This design was run with a modified .lib file in place of the original IHP SG13G2 PDK's. Gate delays, capacitances and power were changed (see the excerpt below), so these are not the results of the original IHP SG13G2. The PDK's .lef, .gds and wire RC files are unchanged.

### config.mk
export PLATFORM = ihp-sg13g2
export DESIGN_NAME = apb_controller
export DESIGN_NICKNAME = d
export VERILOG_FILES = /design/src/rtl/apb_controller.sv
export SDC_FILE = /design/constraint.sdc
export NUM_CORES = 1
export LEC_CHECK = 0
export ABC_AREA = 0
export BUFFER_PORTS_ARGS = -buffer_cell sg13g2_buf_2
export CORE_ASPECT_RATIO = 1.2
export CORE_MARGIN = 30
export CORE_UTILIZATION = 35
export CTS_CLUSTER_SIZE = 7
export DETAILED_ROUTE_END_ITERATION = 8
export LIB_FILES = /design/modified/sg13g2_stdcell_typ_1p20V_25C.lib
export PLACE_DENSITY = 0.66
export SYNTH_ARGS = -nofsm -noshare
export SYNTH_HDL_FRONTEND = slang
export SYNTH_SLANG_ARGS = --single-unit
### constraint.sdc
create_clock -name HCLK -period 2 [get_ports HCLK]
set_input_delay 0.4 -clock HCLK [delete_from_list [all_inputs] [get_ports HCLK]]
set_output_delay 0.4 -clock HCLK [all_outputs]
set_load 0.01 [all_outputs]
### src/rtl/apb_controller.sv
// APB master state machine of the AHB-to-APB bridge: turns each accepted AHB transfer
// into one APB SETUP/ACCESS transfer and reports completion back to the AHB side.
module apb_controller #(
  parameter int unsigned ADDR_W = 32,
  parameter int unsigned DATA_W = 32,
  parameter int unsigned NSEL   = 3
) (
  input  logic              HCLK,
  input  logic              HRESETn,
  input  logic              VALID,
  input  logic              HWRITE,
  input  logic [NSEL-1:0]   TSELx,
  input  logic [ADDR_W-1:0] TPADDR1,
  input  logic [ADDR_W-1:0] TPADDR2,
  input  logic [DATA_W-1:0] TPWDATA1,
  input  logic [DATA_W-1:0] PRDATA,
  input  logic              PREADY,
  output logic [NSEL-1:0]   PSEL,
  output logic              PENABLE,
  output logic              PWRITE,
  output logic [ADDR_W-1:0] PADDR,
  output logic [DATA_W-1:0] PWDATA,
  output logic              HREADYout,
  output logic [DATA_W-1:0] HRDATA,
  output logic [1:0]        HRESP
);

  typedef enum logic [2:0] {
    IDLE   = 3'd0,
    RWAIT  = 3'd1,
    WWAIT1 = 3'd2,
    WWAIT2 = 3'd3,
    SETUP  = 3'd4,
    ACCESS = 3'd5
  } state_e;

  state_e            state_q;
  logic [NSEL-1:0]   sel_q;
  logic              wr_q;
  logic [NSEL-1:0]   psel_q;
  logic              penable_q;
  logic              pwrite_q;
  logic [ADDR_W-1:0] paddr_q;
  logic [DATA_W-1:0] pwdata_q;

  logic mapped_c;
  logic done_c;
  logic accept_c;

  // Unmapped transfers run the full sequence but never wait for a slave.
  assign mapped_c = |sel_q;
  assign done_c   = (state_q == ACCESS) && (PREADY || !mapped_c);
  assign accept_c = ((state_q == IDLE) || done_c) && VALID;

  // Reset is active-high on HRESETn, matching the rest of the bridge.
  always_ff @(posedge HCLK or posedge HRESETn) begin
    if (HRESETn) begin
      state_q   <= IDLE;
      sel_q     <= '0;
      wr_q      <= 1'b0;
      psel_q    <= '0;
      penable_q <= 1'b0;
      pwrite_q  <= 1'b0;
      paddr_q   <= '0;
      pwdata_q  <= '0;
    end else begin
      case (state_q)
        IDLE: ;
        RWAIT: begin
          paddr_q   <= TPADDR1;
          pwrite_q  <= 1'b0;
          psel_q    <= sel_q;
          penable_q <= 1'b0;
          state_q   <= SETUP;
        end
        WWAIT1: state_q <= WWAIT2;
        // Write data arrives one cycle after the address, hence the extra wait state.
        WWAIT2: begin
          paddr_q   <= TPADDR2;
          pwdata_q  <= TPWDATA1;
          pwrite_q  <= 1'b1;
          psel_q    <= sel_q;
          penable_q <= 1'b0;
          state_q   <= SETUP;
        end
        SETUP: begin
          penable_q <= 1'b1;
          state_q   <= ACCESS;
        end
        ACCESS: begin
          if (done_c) begin
            psel_q    <= '0;
            penable_q <= 1'b0;
            state_q   <= IDLE;
          end
        end
        default: state_q <= IDLE;
      endcase
      // A new transfer overrides the IDLE return so back-to-back transfers need no gap.
      if (accept_c) begin
        sel_q   <= TSELx;
        wr_q    <= HWRITE;
        state_q <= HWRITE ? WWAIT1 : RWAIT;
      end
    end
  end

  assign PSEL      = psel_q;
  assign PENABLE   = penable_q;
  assign PWRITE    = pwrite_q;
  assign PADDR     = paddr_q;
  assign PWDATA    = pwdata_q;
  assign HREADYout = (state_q == IDLE) || done_c;
  assign HRDATA    = ((state_q == ACCESS) && !wr_q && mapped_c) ? PRDATA : '0;
  assign HRESP     = 2'b00;

endmodule

### ihp-sg13g2_excerpts/config.mk
# From ihp-sg13g2/config.mk (excerpt)
# A value set with ?= is a default, which the design's own settings replace.
export DONT_USE_CELLS += \
sg13g2_lgcp_1 \
sg13g2_sighold \
sg13g2_slgcp_1 \
sg13g2_dfrbp_2
export CORE_MARGIN ?= 17.5
export PLACE_DENSITY ?= 0.65
export MIN_ROUTING_LAYER    ?= Metal2
export MAX_ROUTING_LAYER    ?= Metal5
### ihp-sg13g2_excerpts/tech.lef
# From ihp-sg13g2/lef/sg13g2_tech.lef (excerpt)
LAYER Metal2
  TYPE ROUTING ;
  DIRECTION VERTICAL ;
  PITCH 0.48 ;
  WIDTH 0.20 ;
END Metal2
LAYER Metal3
  TYPE ROUTING ;
  DIRECTION HORIZONTAL ;
  PITCH 0.42 ;
  WIDTH 0.20 ;
END Metal3
LAYER Metal4
  TYPE ROUTING ;
  DIRECTION VERTICAL ;
  PITCH 0.48 ;
  WIDTH 0.20 ;
END Metal4
LAYER Metal5
  TYPE ROUTING ;
  DIRECTION HORIZONTAL ;
  PITCH 0.42 ;
  WIDTH 0.20 ;
END Metal5
# From ihp-sg13g2/lef/sg13g2_stdcell.lef (excerpt)
SITE CoreSite
  CLASS CORE ;
  SIZE 0.48 BY 3.78 ;
END CoreSite
### ihp-sg13g2_excerpts/setRC.tcl
# From ihp-sg13g2/setRC.tcl (excerpt)
# Resistance in kohm and capacitance in pF, per um of wire. Final timing uses extracted values instead.
set_layer_rc -layer Metal2 -resistance 2.53519E-03 -capacitance 1.69121E-04
set_layer_rc -layer Metal3 -resistance 1.54329E-03 -capacitance 1.82832E-04
set_layer_rc -layer Metal4 -resistance 6.31424E-04 -capacitance 1.66454E-04
set_layer_rc -layer Metal5 -resistance 6.84051E-04 -capacitance 8.57431E-05
set_wire_rc -signal -resistance 2.07259E-03 -capacitance 1.73072E-04
set_wire_rc -clock -resistance 2.48603E-03 -capacitance 1.44812E-04
### ihp-sg13g2_excerpts/modified/cells.lib
/* modified .lib (not the original values) */
/* An excerpt, not the whole library; the values are the modified ones that the flow read. Cells:
   for some kinds of gate, the type with the most instances after synthesis (run 1). It also covers
   part of the worst setup path after layout (run 1). Some of that path's arcs have their delay
   table, with only the index points near the path's slews and loads. Further tables are examples,
   with their first few index points only. Other cells, attributes and tables are omitted. */
/* /design/modified/sg13g2_stdcell_typ_1p20V_25C.lib (modified) */
library (sg13g2_stdcell_typ_1p20V_25C) {
  delay_model : table_lookup;
  capacitive_load_unit (1,pf);
  leakage_power_unit : "1pW";
  time_unit : "1ns";
  voltage_unit : "1V";
  nom_voltage : 1.2;
  power_lut_template (POWER_7x7ds1) {
    variable_1 : input_transition_time;
    variable_2 : total_output_net_capacitance;
  }
  lu_table_template (TIMING_DELAY_7x7ds1) {
    variable_1 : input_net_transition;
    variable_2 : total_output_net_capacitance;
  }
  power_lut_template (passive_POWER_7x1ds1) {
    variable_1 : input_transition_time;
  }
  cell (sg13g2_a21oi_1) {
    area : 9.072;
    cell_leakage_power : 128.214;
    pin (Y) {
      direction : "output";
      function : "!((A1*A2)+B1)";
      timing () {
        related_pin : "A1";
        timing_sense : negative_unate;
        timing_type : combinational;
        cell_rise (TIMING_DELAY_7x7ds1) {
          index_1 ("0.0186, 0.0966");
          index_2 ("0.001, 0.0234");
          values ( \
            "0.03659, 0.139388", \
            "0.0566653, 0.164706" \
          );
        }
      }
    }
    pin (A1) {
      direction : "input";
      capacitance : 0.00283308;
    }
    pin (A2) {
      direction : "input";
      capacitance : 0.00286652;
    }
    pin (B1) {
      direction : "input";
      capacitance : 0.00270559;
    }
  }
  cell (sg13g2_and2_1) {
    area : 9.072;
    cell_leakage_power : 97.7031;
    pin (X) {
      direction : "output";
      function : "(A*B)";
      timing () {
        related_pin : "B";
        timing_sense : positive_unate;
        timing_type : combinational;
        cell_rise (TIMING_DELAY_7x7ds1) {
          index_1 ("0.0966, 0.174, 0.3294");
          index_2 ("0.001, 0.0234");
          values ( \
            "0.1028, 0.173128", \
            "0.124089, 0.195627", \
            "0.154797, 0.228884" \
          );
        }
      }
      internal_power () {
        related_pin : "B";
        rise_power (POWER_7x7ds1) {
          index_1 ("0.0186, 0.0966");
          index_2 ("0.001, 0.0234, 0.039");
          values ( \
            "0.00858198, 0.00902399, 0.00902658", \
            "0.00831123, 0.00870691, 0.0088127" \
          );
        }
      }
    }
    pin (A) {
      direction : "input";
      capacitance : 0.0019832;
    }
    pin (B) {
      direction : "input";
      capacitance : 0.00197817;
    }
  }
  cell (sg13g2_buf_1) {
    area : 7.2576;
    pin (X) {
      direction : "output";
      function : "A";
      timing () {
        related_pin : "A";
        timing_sense : positive_unate;
        timing_type : combinational;
        cell_rise (TIMING_DELAY_7x7ds1) {
          index_1 ("0.0186, 0.0966, 0.174");
          index_2 ("0.001, 0.0234, 0.039, 0.0648");
          values ( \
            "0.0477129, 0.110702, 0.152535, 0.221586", \
            "0.0796553, 0.143259, 0.18516, 0.254102", \
            "0.0996365, 0.163948, 0.205769, 0.274828" \
          );
        }
      }
    }
    pin (A) {
      direction : "input";
      capacitance : 0.00219549;
    }
  }
  cell (sg13g2_buf_2) {
    area : 9.072;
    cell_leakage_power : 118.004;
    pin (X) {
      direction : "output";
      function : "A";
    }
    pin (A) {
      direction : "input";
      capacitance : 0.00254068;
    }
  }
  cell (sg13g2_dfrbpq_1) {
    area : 48.9888;
    cell_leakage_power : 275.679;
    pin (Q) {
      direction : "output";
      function : "IQ";
      timing () {
        related_pin : "CLK";
        timing_sense : non_unate;
        timing_type : rising_edge;
        cell_fall (TIMING_DELAY_7x7ds1) {
          index_1 ("0.0186, 0.0966, 0.174");
          index_2 ("0.001, 0.0234, 0.039");
          values ( \
            "0.158914, 0.215392, 0.251043", \
            "0.197651, 0.254259, 0.290051", \
            "0.223692, 0.28027, 0.316024" \
          );
        }
      }
    }
    pin (CLK) {
      direction : "input";
      capacitance : 0.00210496;
      internal_power () {
        rise_power (passive_POWER_7x1ds1) {
          index_1 ("0.0186, 0.0966, 0.174");
          values ( \
            "0.0127038, 0.0122596, 0.0122899" \
          );
        }
      }
    }
    pin (D) {
      direction : "input";
      capacitance : 0.00107891;
    }
    pin (RESET_B) {
      direction : "input";
      capacitance : 0.00386586;
    }
    ff (IQ,IQN) {
      clear : "RESET_B'";
      clocked_on : "CLK";
      next_state : "D";
    }
  }
  cell (sg13g2_inv_1) {
    area : 5.4432;
    cell_leakage_power : 59.223;
    pin (Y) {
      direction : "output";
      function : "!(A)";
    }
    pin (A) {
      direction : "input";
      capacitance : 0.00283878;
    }
  }
  cell (sg13g2_inv_2) {
    area : 7.2576;
    pin (Y) {
      direction : "output";
      function : "!(A)";
      timing () {
        related_pin : "A";
        timing_sense : negative_unate;
        timing_type : combinational;
        cell_rise (TIMING_DELAY_7x7ds1) {
          index_1 ("0.0186, 0.0966, 0.174");
          index_2 ("0.001, 0.0468");
          values ( \
            "0.021637, 0.102006", \
            "0.0407328, 0.153326", \
            "0.0500051, 0.193727" \
          );
        }
      }
    }
    pin (A) {
      direction : "input";
      capacitance : 0.00561813;
    }
  }
  cell (sg13g2_mux2_1) {
    area : 18.144;
    cell_leakage_power : 194.608;
    pin (X) {
      direction : "output";
      function : "(!S*A0)+(S*A1)";
      timing () {
        related_pin : "A0";
        timing_sense : positive_unate;
        timing_type : combinational;
        cell_rise (TIMING_DELAY_7x7ds1) {
          index_1 ("0.0186, 0.0966, 0.174");
          index_2 ("0.001, 0.0234, 0.039");
          values ( \
            "0.0707639, 0.134018, 0.173778", \
            "0.102573, 0.166126, 0.205972", \
            "0.12422, 0.188572, 0.228546" \
          );
        }
      }
      internal_power () {
        related_pin : "S";
        rise_power (POWER_7x7ds1) {
          index_1 ("0.0186, 0.0966, 0.174");
          index_2 ("0.001, 0.0234, 0.039");
          values ( \
            "0.0117998, 0.0122946, 0.0123303", \
            "0.0116811, 0.0121507, 0.0122267", \
            "0.0116405, 0.0120181, 0.0120982" \
          );
        }
      }
    }
    pin (A0) {
      direction : "input";
      capacitance : 0.00275274;
    }
    pin (A1) {
      direction : "input";
      capacitance : 0.00285576;
    }
    pin (S) {
      direction : "input";
      capacitance : 0.00499981;
    }
  }
  cell (sg13g2_nand2_1) {
    area : 7.2576;
    cell_leakage_power : 70.6837;
    pin (Y) {
      direction : "output";
      function : "!(A*B)";
    }
    pin (A) {
      direction : "input";
      capacitance : 0.00271277;
    }
    pin (B) {
      direction : "input";
      capacitance : 0.00279943;
    }
  }
  cell (sg13g2_nand2_2) {
    area : 10.8864;
    pin (Y) {
      direction : "output";
      function : "!(A*B)";
      timing () {
        related_pin : "A";
        timing_sense : negative_unate;
        timing_type : combinational;
        cell_fall (TIMING_DELAY_7x7ds1) {
          index_1 ("0.0186, 0.0966");
          index_2 ("0.001, 0.0468, 0.078");
          values ( \
            "0.038585, 0.178597, 0.271029", \
            "0.0676432, 0.23614, 0.329695" \
          );
        }
      }
    }
    pin (A) {
      direction : "input";
      capacitance : 0.00525612;
    }
    pin (B) {
      direction : "input";
      capacitance : 0.00537034;
    }
  }
  cell (sg13g2_nor4_2) {
    area : 21.7728;
    cell_leakage_power : 189.558;
    pin (Y) {
      direction : "output";
      function : "!(A+B+C+D)";
      timing () {
        related_pin : "A";
        timing_sense : negative_unate;
        timing_type : combinational;
        cell_rise (TIMING_DELAY_7x7ds1) {
          index_1 ("0.0186, 0.0966");
          index_2 ("0.001, 0.0468");
          values ( \
            "0.110092, 0.382253", \
            "0.135293, 0.407999" \
          );
        }
      }
    }
    pin (A) {
      direction : "input";
      capacitance : 0.00547094;
    }
    pin (B) {
      direction : "input";
      capacitance : 0.0054313;
    }
    pin (C) {
      direction : "input";
      capacitance : 0.00538846;
    }
    pin (D) {
      direction : "input";
      capacitance : 0.00525727;
    }
  }
  cell (sg13g2_o21ai_1) {
    area : 9.072;
    cell_leakage_power : 145.636;
    pin (Y) {
      direction : "output";
      function : "!((A1+A2)*B1)";
      timing () {
        related_pin : "A1";
        timing_sense : negative_unate;
        timing_type : combinational;
        cell_rise (TIMING_DELAY_7x7ds1) {
          index_1 ("0.0186, 0.0966");
          index_2 ("0.001, 0.0234, 0.039");
          values ( \
            "0.0909044, 0.304133, 0.450138", \
            "0.129674, 0.348204, 0.494594" \
          );
        }
      }
    }
    pin (A1) {
      direction : "input";
      capacitance : 0.00259609;
    }
    pin (A2) {
      direction : "input";
      capacitance : 0.00257226;
    }
    pin (B1) {
      direction : "input";
      capacitance : 0.00247142;
    }
  }
  cell (sg13g2_or3_1) {
    area : 12.7008;
    cell_leakage_power : 96.3192;
    pin (X) {
      direction : "output";
      function : "(A+B+C)";
      timing () {
        related_pin : "A";
        timing_sense : positive_unate;
        timing_type : combinational;
        cell_rise (TIMING_DELAY_7x7ds1) {
          index_1 ("0.0186, 0.0966");
          index_2 ("0.001, 0.0234");
          values ( \
            "0.0561641, 0.115011", \
            "0.0917345, 0.150925" \
          );
        }
      }
    }
    pin (A) {
      direction : "input";
      capacitance : 0.00243858;
    }
    pin (B) {
      direction : "input";
      capacitance : 0.00237597;
    }
    pin (C) {
      direction : "input";
      capacitance : 0.0022589;
    }
  }
  cell (sg13g2_tielo) {
    area : 7.2576;
    cell_leakage_power : 62.4758;
    pin (L_LO) {
      direction : "output";
      function : "0";
    }
  }
}
(results with the modified .lib)
## The excerpt's cells in the synthesized netlist (run 1)

Instances and area:

| cell | count | area of all instances (um2) |
|---|---|---|
| dfrbpq_1 | 76 | 3723.1 |
| and2_1 | 68 | 616.9 |
| o21ai_1 | 38 | 344.7 |
| a21oi_1 | 36 | 326.6 |
| nand2_1 | 35 | 254.0 |
| mux2_1 | 32 | 580.6 |
| buf_2 | 10 | 90.7 |
| buf_1 | 9 | 65.3 |
| inv_1 | 4 | 21.8 |
| nor4_2 | 1 | 21.8 |
| or3_1 | 1 | 12.7 |
| nand2_2 | 1 | 10.9 |
| inv_2 | 1 | 7.3 |
| tielo | 1 | 7.3 |
| types not in the excerpt (16) | 26 | 391.9 |
| all cells | 339 | 6475.6 |

## Cell delays on the worst setup path of the routed design (run 1)

With extracted wires. A load is pins plus wire; the timer also models wire resistance, so a delay can differ from the table's value at that load.

- Path type: reg2out
- Clock arrival at the launching flip-flop: 0.2700 ns

Arc by arc:

| cell | arc | transitions | input wire delay (ns) | input slew (ns) | output load (pF) | arc delay (ns) |
|---|---|---|---|---|---|---|
| dfrbpq_1 | CLK->Q | rise->fall | 0.0000 | 0.0249 | 0.0224 | 0.2160 |
| inv_2 | A->Y | fall->rise | 0.0001 | 0.0785 | 0.0107 | 0.0586 |
| nand2_2 | A->Y | rise->fall | 0.0000 | 0.0465 | 0.0143 | 0.0924 |
| nor4_2 | A->Y | fall->rise | 0.0003 | 0.0789 | 0.0163 | 0.2204 |
| buf_2 | A->X | rise->rise | 0.0002 | 0.1890 | 0.0128 | 0.1343 |
| buf_1 | A->X | rise->rise | 0.0002 | 0.0414 | 0.0116 | 0.0869 |
| buf_1 | A->X | rise->rise | 0.0001 | 0.0536 | 0.0243 | 0.1276 |
| and2_1 | B->X | rise->rise | 0.0003 | 0.1010 | 0.0050 | 0.1164 |
| buf_2 | A->X | rise->rise | 0.0000 | 0.0349 | 0.0158 | 0.0830 |

- Arrival time: 1.4072 ns
- Data required time: 1.6000 ns
- Slack: 0.1928 ns

(results with the modified .lib)
==> results of run 1 <==
[worst min path at each step]
stage	from	end	slack (ns)	cells after the start
global placement	PSEL[1]	PSEL[1]	0.29	1
global route	TPWDATA1[3]	PWDATA[3]	0.28	2
finish	PSEL[0]	PSEL[0]	0.29	1
CTS	TPWDATA1[22]	PWDATA[22]	0.29	2
floorplan	PSEL[0]	PSEL[0]	0.30	1
detailed placement	PSEL[0]	PSEL[0]	0.29	1
[stage by stage]
step | setup WS, ns | hold slack, ns | instances | cell area, um2 | utilization
4_1_cts | 0.1436 | 0.2885 | 617 | 9437 | 0.5169
6_report | 0.1928 | 0.2897 | 619 | 9457 | 0.5180
3_5_place_dp | 0.4389 | 0.2865 | 596 | 8658 | 0.4743
2_1_floorplan | 0.1576 | 0.2975 | 340 | 6483 | -
5_1_grt | 0.03644 | 0.2809 | 619 | 9457 | 0.5180
3_3_place_gp | 0.5417 | 0.2859 | 596 | 8658 | 0.4743
[cell type report]
type / instances / area [um2]
sequential: 76 / 3723
inverter: 6 / 47.17
timing repair buffer: 282 / 2478
tie: 2 / 14.52
fill: 1048 / 8800
multi-input combinational: 232 / 2415
clock buffer: 21 / 778.4
[cells by family after synthesis]
family,count (synthesis),share of synthesized area
AOI/OAI and AO/OA,79,0.1138
DFF,76,0.5750
other,1,0.001121
muxes,35,0.09891
and+or+nand+nor,118,0.1597
buffers and inverters,30,0.05156
[per-layer routing]
| layer | global-route usage | vias to the layer above | wire [um] |
|---|---|---|---|
| Metal1 | - | 1758 | - |
| Metal2 | 0.1792 | 1394 | 11410 |
| Metal3 | 0.1023 | 30 | 8479 |
| Metal4 | 0.0007869 | 0 | 140 |
| Metal5 | 0 | - | 0 |
[worst register-to-register path: cells and delay by family (launching register included)]
family	cells	stage delay (ns)
compound gates	1	0.15
buf+inv	3	0.45
flops	1	0.28
simple gates	1	0.28
[synthesized netlist by cell type]
cell type	number
a21o_1	4
a21oi_1	36
a221oi_1	1
and2_1	68
and3_1	1
buf_1	9
buf_16	1
buf_2	10
buf_4	1
buf_8	3
dfrbpq_1	76
inv_1	4
inv_2	1
inv_8	1
mux2_1	32
mux2_2	3
nand2_1	35
nand2_2	1
nand2b_1	2
nand3_1	2
nand4_1	2
nor2_1	1
nor2_2	1
nor2b_1	1
nor3_1	1
nor4_2	1
o21ai_1	38
or2_2	1
or3_1	1
tielo	1
[state kept, by name, summed over array words and instances (netlist names)]
signal	flops
PADDR	32
PENABLE	1
PSEL	3
PWDATA	32
PWRITE	1
sel_q	3
state_q	3
wr_q	1
[power breakdown]
| group | internal (mW) | switching [mW] | total, mW |
|---|---|---|---|
| registers | 3.56 | 0.239 | 3.80 |
| logic | 1.19 | 1.03 | 2.22 |
| clock network | 1.26 | 0.441 | 1.70 |
[timing repair]
item | 4_1_cts | 5_1_grt
setup endpoints to repair | 0 | 6
setup buffers | 0 | 2
gates resized for setup | 0 | 1
[cell usage in the layout, fill, tap and decap left out, drive strengths merged, types with 2 or more instances in the layout]
master / synthesis / final
buf: 24 / 303
dfrbpq: 76 / 76
and2: 68 / 68
o21ai: 38 / 38
a21oi: 36 / 36
nand2: 36 / 36
mux2: 35 / 35
inv: 6 / 6
a21o: 4 / 4
nand3: 2 / 2
nand2b: 2 / 2
nand4: 2 / 2
tielo: 1 / 2
nor2: 2 / 2
==> results.toml, run 1 <==
[global_route]
total_routing_resource_utilization_after_global_routing = 0.06867
pin_count_of_the_biggest_net_entering_global_routing = 17
overflow = 0
grt_first_pass_wirelength_mm = 27.94
antenna_violations_before_repair = 0
first_global_vias = 3396

[clocking]
clock-sinks = 76
cts_hold_buf = 0
ctsRootBufferMaster = "buf_8"
clk_pin_slew_ns = 0.02
cts_tree = "done"
ctsHtreeMaxLevel = 4
clock_latency_ns = 0.27
numCtsBuffers = 17
clock_tree.buffer_depth = 2

[sta]
tightest_slew_ns = 0.2244
fanout_violations = 1
grt_setup_unrepaired = "no"
fin_crit_sh = 0.9036
timing.clock.skew_ns = 0.002447
final_hold_viol_count = 0
fmax_ghz = 0.5534
fin_tns_setup_ns = 0
post-route-min-period_ns = 1.807
maxSlewHeadroom = 0.9105
setup_violations = 0
report.final.slew_viol_count = 0

[yosys]
synth_top_area_share = 0.5750
gate_count_post_synth = 339
yosys-top-cells-area = "dfrbpq_1 57%, and2_1 9.5%, mux2_1 9.0%, o21ai_1 5.3%, a21oi_1 5.0%"
syn_area_per_cell_um2 = 19.10
synth.ff_latch_count = 76
synth_cell_type_count = 30
netlist.top_cell.by_area = "dfrbpq_1"
ys_seq_area_frac = 0.5750
cell_area_after_technology_mapping_um2 = 6476
yosysWarningCount = 1

[run_status]
outcome = "finished with violations"
violated_checks = "max-fanout violations"

[critical_path]
endpoint = "HRDATA[3]"
crit_path_capture_type = "output pin"
worst-endpoint-required_ns = 1.60
critPathMaxFanout = 8
worst_r2r_startpoint = "state_q[0]"
worst_path_max_delay_cell = "dfrbpq_1"
cpPeakStageDelay_ns = 0.22
ff2ff_setup_slack_ns = 0.69
worst_r2r_path_depth = 5
family_with_the_most_delay_on_the_worst_path = "buffers and inverters"
critical_path.cell_chain = "inv_2 -> nand2_2 -> nor4_2 -> buf_2 -> buf_1 -> buf_1 -> and2_1 -> buf_2"
critPathLaunchType = "register"
worstPathBufferInverterCount = 5
timing.setup.critical_path_class = "reg2out"
worstSetupPathDepth = 8
worstSetupStartpoint = "state_q[1]"
worst-endpoint-arrival_ns = 1.41
r2r-end = "PADDR[22]"

[route]
route.antenna.remaining_nets = 0
wl_per_cell_um = 32.36
via_count = 3182
detail_route.wirelength_mm = 20.03
drt-initial-drc-count = 129
drt_drc = 0
dr.pass1.iters = 4
detail_route.vias_per_cell = 5.141

[final_layout]
drive_above_1_share = 0.4281
antenna-diode-count = 0
synth_to_final_area_change_pct = 46.04
nNetsFinal = 753

[power]
leakagePower_nw = 614.3
power_density_nw_per_um2 = 816.2
max-vdd-ir-drop_mv = 12.78
report.power.total_mw = 7.719

[floorplan]
boundaryPins = 240
start_util = 0.3547
nWellTaps = 0
dieArea_um2 = 38490
die_height_um = 209.0
die-width_um = 184.2
placeableCoreArea_um2 = 18260
num_rows = 39

[flow_run]
number_of_max_cap_violations = 0

[place]
post-dp-hpwl_mm = 17.54
port_buffers = 237
place_congestion = 0.6237

[min_path]
min_delay_worst_type = "reg2reg"
Note: power is estimated with default switching activity, not from simulation.
==> run 2, diff against run 1 <==
- CORE_UTILIZATION: 35 -> 37
- PLACE_DENSITY: 0.66 -> 0.72
- clock period: 2 -> 1.5 ns (I/O delays scaled with it)
(results with the modified .lib)
==> run 2 against run 1 <==
Compared with the run above: the flow still finishes with violations (max-fanout violations); clock-buffer cell count is the same; non-clock buffer count up 16; utilization is 4.0 points higher; critical path type unchanged; largest power group unchanged; highest routed layer unchanged.
==> results.toml, run 2 (synthesis gave the netlist of run 1 again) <==
[power]
share_comb_of_total_power = 0.296
leakagePower_nw = 544.2
power_density_nw_per_um2 = 1086
cell_internal_pwr_mw = 8.120
max-vdd-ir-drop_mv = 9.385
report.power.total_mw = 10.48
fraction_of_power_consumed_by_sequential_logic = 0.484
switching_power_mw = 2.363
netSwitchingFraction = 0.2254
p_clk_frac = 0.220

[floorplan]
boundaryPins = 240
die-width_um = 180.8
die_height_um = 204.9
placeableCoreArea_um2 = 17310
start_util = 0.3742
dieArea_um2 = 37040
num_rows = 38
nWellTaps = 0

[clocking]
clock_latency_ns = 0.28
cts_tree = "done"
clock-sinks = 76
numCtsBuffers = 17
ctsRootBufferMaster = "buf_8"
clock_tree.buffer_depth = 2
clk_pin_slew_ns = 0.02
cts_hold_buf = 0
ctsHtreeMaxLevel = 4

[final_layout]
drive_above_1_share = 0.4378
leading_cell_type_in_the_layout_fill_and_taps_excluded = "buf_2"
fin_util = 0.5576
nNetsFinal = 769
layout.cell_area.non_filler_um2 = 9649
mostFrequentLayoutCells = "241 x buf_2, 71 x dfrbpq_1, 68 x and2_1"
synth_to_final_area_change_pct = 49.01
antenna-diode-count = 0
num-fill-cells = 958

[critical_path]
critPathMaxFanout = 8
critical_path.cell_chain = "inv_8 -> nor4_2 -> buf_2 -> buf_8 -> buf_8 -> and2_1 -> buf_2"
timing.setup.critical_path_class = "reg2out"
crit_path_capture_type = "output pin"
cpPeakStageDelay_ns = 0.23
worst-endpoint-arrival_ns = 1.13
worst-endpoint-required_ns = 1.20
family_with_the_most_delay_on_the_worst_path = "buffers and inverters"
worstPathBufferInverterCount = 5
worst_path_max_delay_cell = "dfrbpq_2"
critPathLaunchType = "register"

[sta]
maxSlewHeadroom = 0.9203
fanout_violations = 1
post-route-min-period_ns = 1.432
fmax_ghz = 0.6983
postLayoutSetupSlackWorst_ns = 0.06794
tightest_slew_ns = 0.1999
final_hold_viol_count = 0
grt_setup_unrepaired = "yes"
report.final.slew_viol_count = 0
fin_tns_setup_ns = 0
timing.clock.skew_ns = 0.009637
fin_crit_sh = 0.9547
setup_violations = 0

[route]
detail_route.vias_per_cell = 5.260
wl_per_cell_um = 32.32
via_count = 3340
drt-initial-drc-count = 111
metal4RoutedLength_um = 407
route.antenna.remaining_nets = 0
routed_length_on_metal2_mm = 11.55
dr.pass1.iters = 4
metal3_routed_wl_mm = 8.573
detail_route.wirelength_mm = 20.53
drt_drc = 0

[min_path]
min_delay_worst_type = "in2reg"

[global_route]
grt_first_pass_wirelength_mm = 28.45
total_routing_resource_utilization_after_global_routing = 0.07195
antenna_violations_before_repair = 0
overflow = 0
first_global_vias = 3532
pin_count_of_the_biggest_net_entering_global_routing = 17

[flow_run]
number_of_max_cap_violations = 0

[place]
postPlaceCellArea_um2 = 8742
detailedPlace.worstSlack_ns = 0.1190
place_congestion = 0.6257
post-dp-hpwl_mm = 17.55
port_buffers = 237

[run_status]
violated_checks = "max-fanout violations"
outcome = "finished with violations"
[run 2: changes by cell type in the layout (fill, tap and decap cells not counted), sizes merged]
cell  change
buf      +16
[run 2: routing by layer]
metal   global-route usage  vias up  part of all wire
Metal5                   0        -                 0
Metal2              0.1899     1499              0.56
Metal3              0.1075       52              0.42
Metal4                   0        0             0.020
Metal1                   -     1789                 -
[run 2: path summary, 6_finish.rpt]
kind | from | endpoint | slack, ns | cells after the start
max | state_q[0] | HRDATA[15] | 0.07 | 7
min | TSELx[1] | sel_q[1] | 0.20 | 2
max reg2reg | state_q[1] | PADDR[27] | 0.18 | 8
min reg2reg | PSEL[1] | PSEL[1] | 0.29 | 1
max in group asynchronous | HRESETn | PWDATA[29] | 0.77 | 4
min in group asynchronous | HRESETn | PWDATA[21] | 0.28 | 2
[run 2: final cells by class]
| cell class | count | area, um2 | share of cell area |
|---|---|---|---|
| Tie cell | 2 | 14.52 | 0.001504 |
| Clock buffer | 21 | 778.4 | 0.08067 |
| Timing Repair Buffer | 298 | 2649 | 0.2745 |
| Inverter | 6 | 52.62 | 0.005453 |
| Multi-Input combinational cell | 232 | 2422 | 0.2510 |
| Sequential cell | 76 | 3732 | 0.3868 |
[run 2: repair_timing]
item / 4_1_cts / 5_1_grt
endpoints found under the setup margin: 15 / 30
pin swaps: 1 / 3
gates cloned: 0 / 0
setup buffers: 3 / 9
gates resized for setup: 4 / 7
[run 2: power by group through the flow]
stage / Sequential [mW] / Combinational, mW / Clock [mW]
2_1_floorplan: 5.22 / 1.52 / 0
3_3_place_gp: 5.06 / 3.00 / 0
3_5_place_dp: 5.10 / 3.05 / 0
4_1_cts: 5.08 / 3.10 / 2.33
5_1_grt: 5.16 / 3.39 / 2.40
6_report: 5.08 / 3.10 / 2.30
[run 2: per-stage QoR]
step / instances / hold slack [ns]
after floorplan: 340 / 0.2975
after global placement: 602 / 0.2845
after detailed placement: 602 / 0.2819
after CTS: 626 / 0.1888
after global routing: 635 / 0.1796
final: 635 / 0.2042
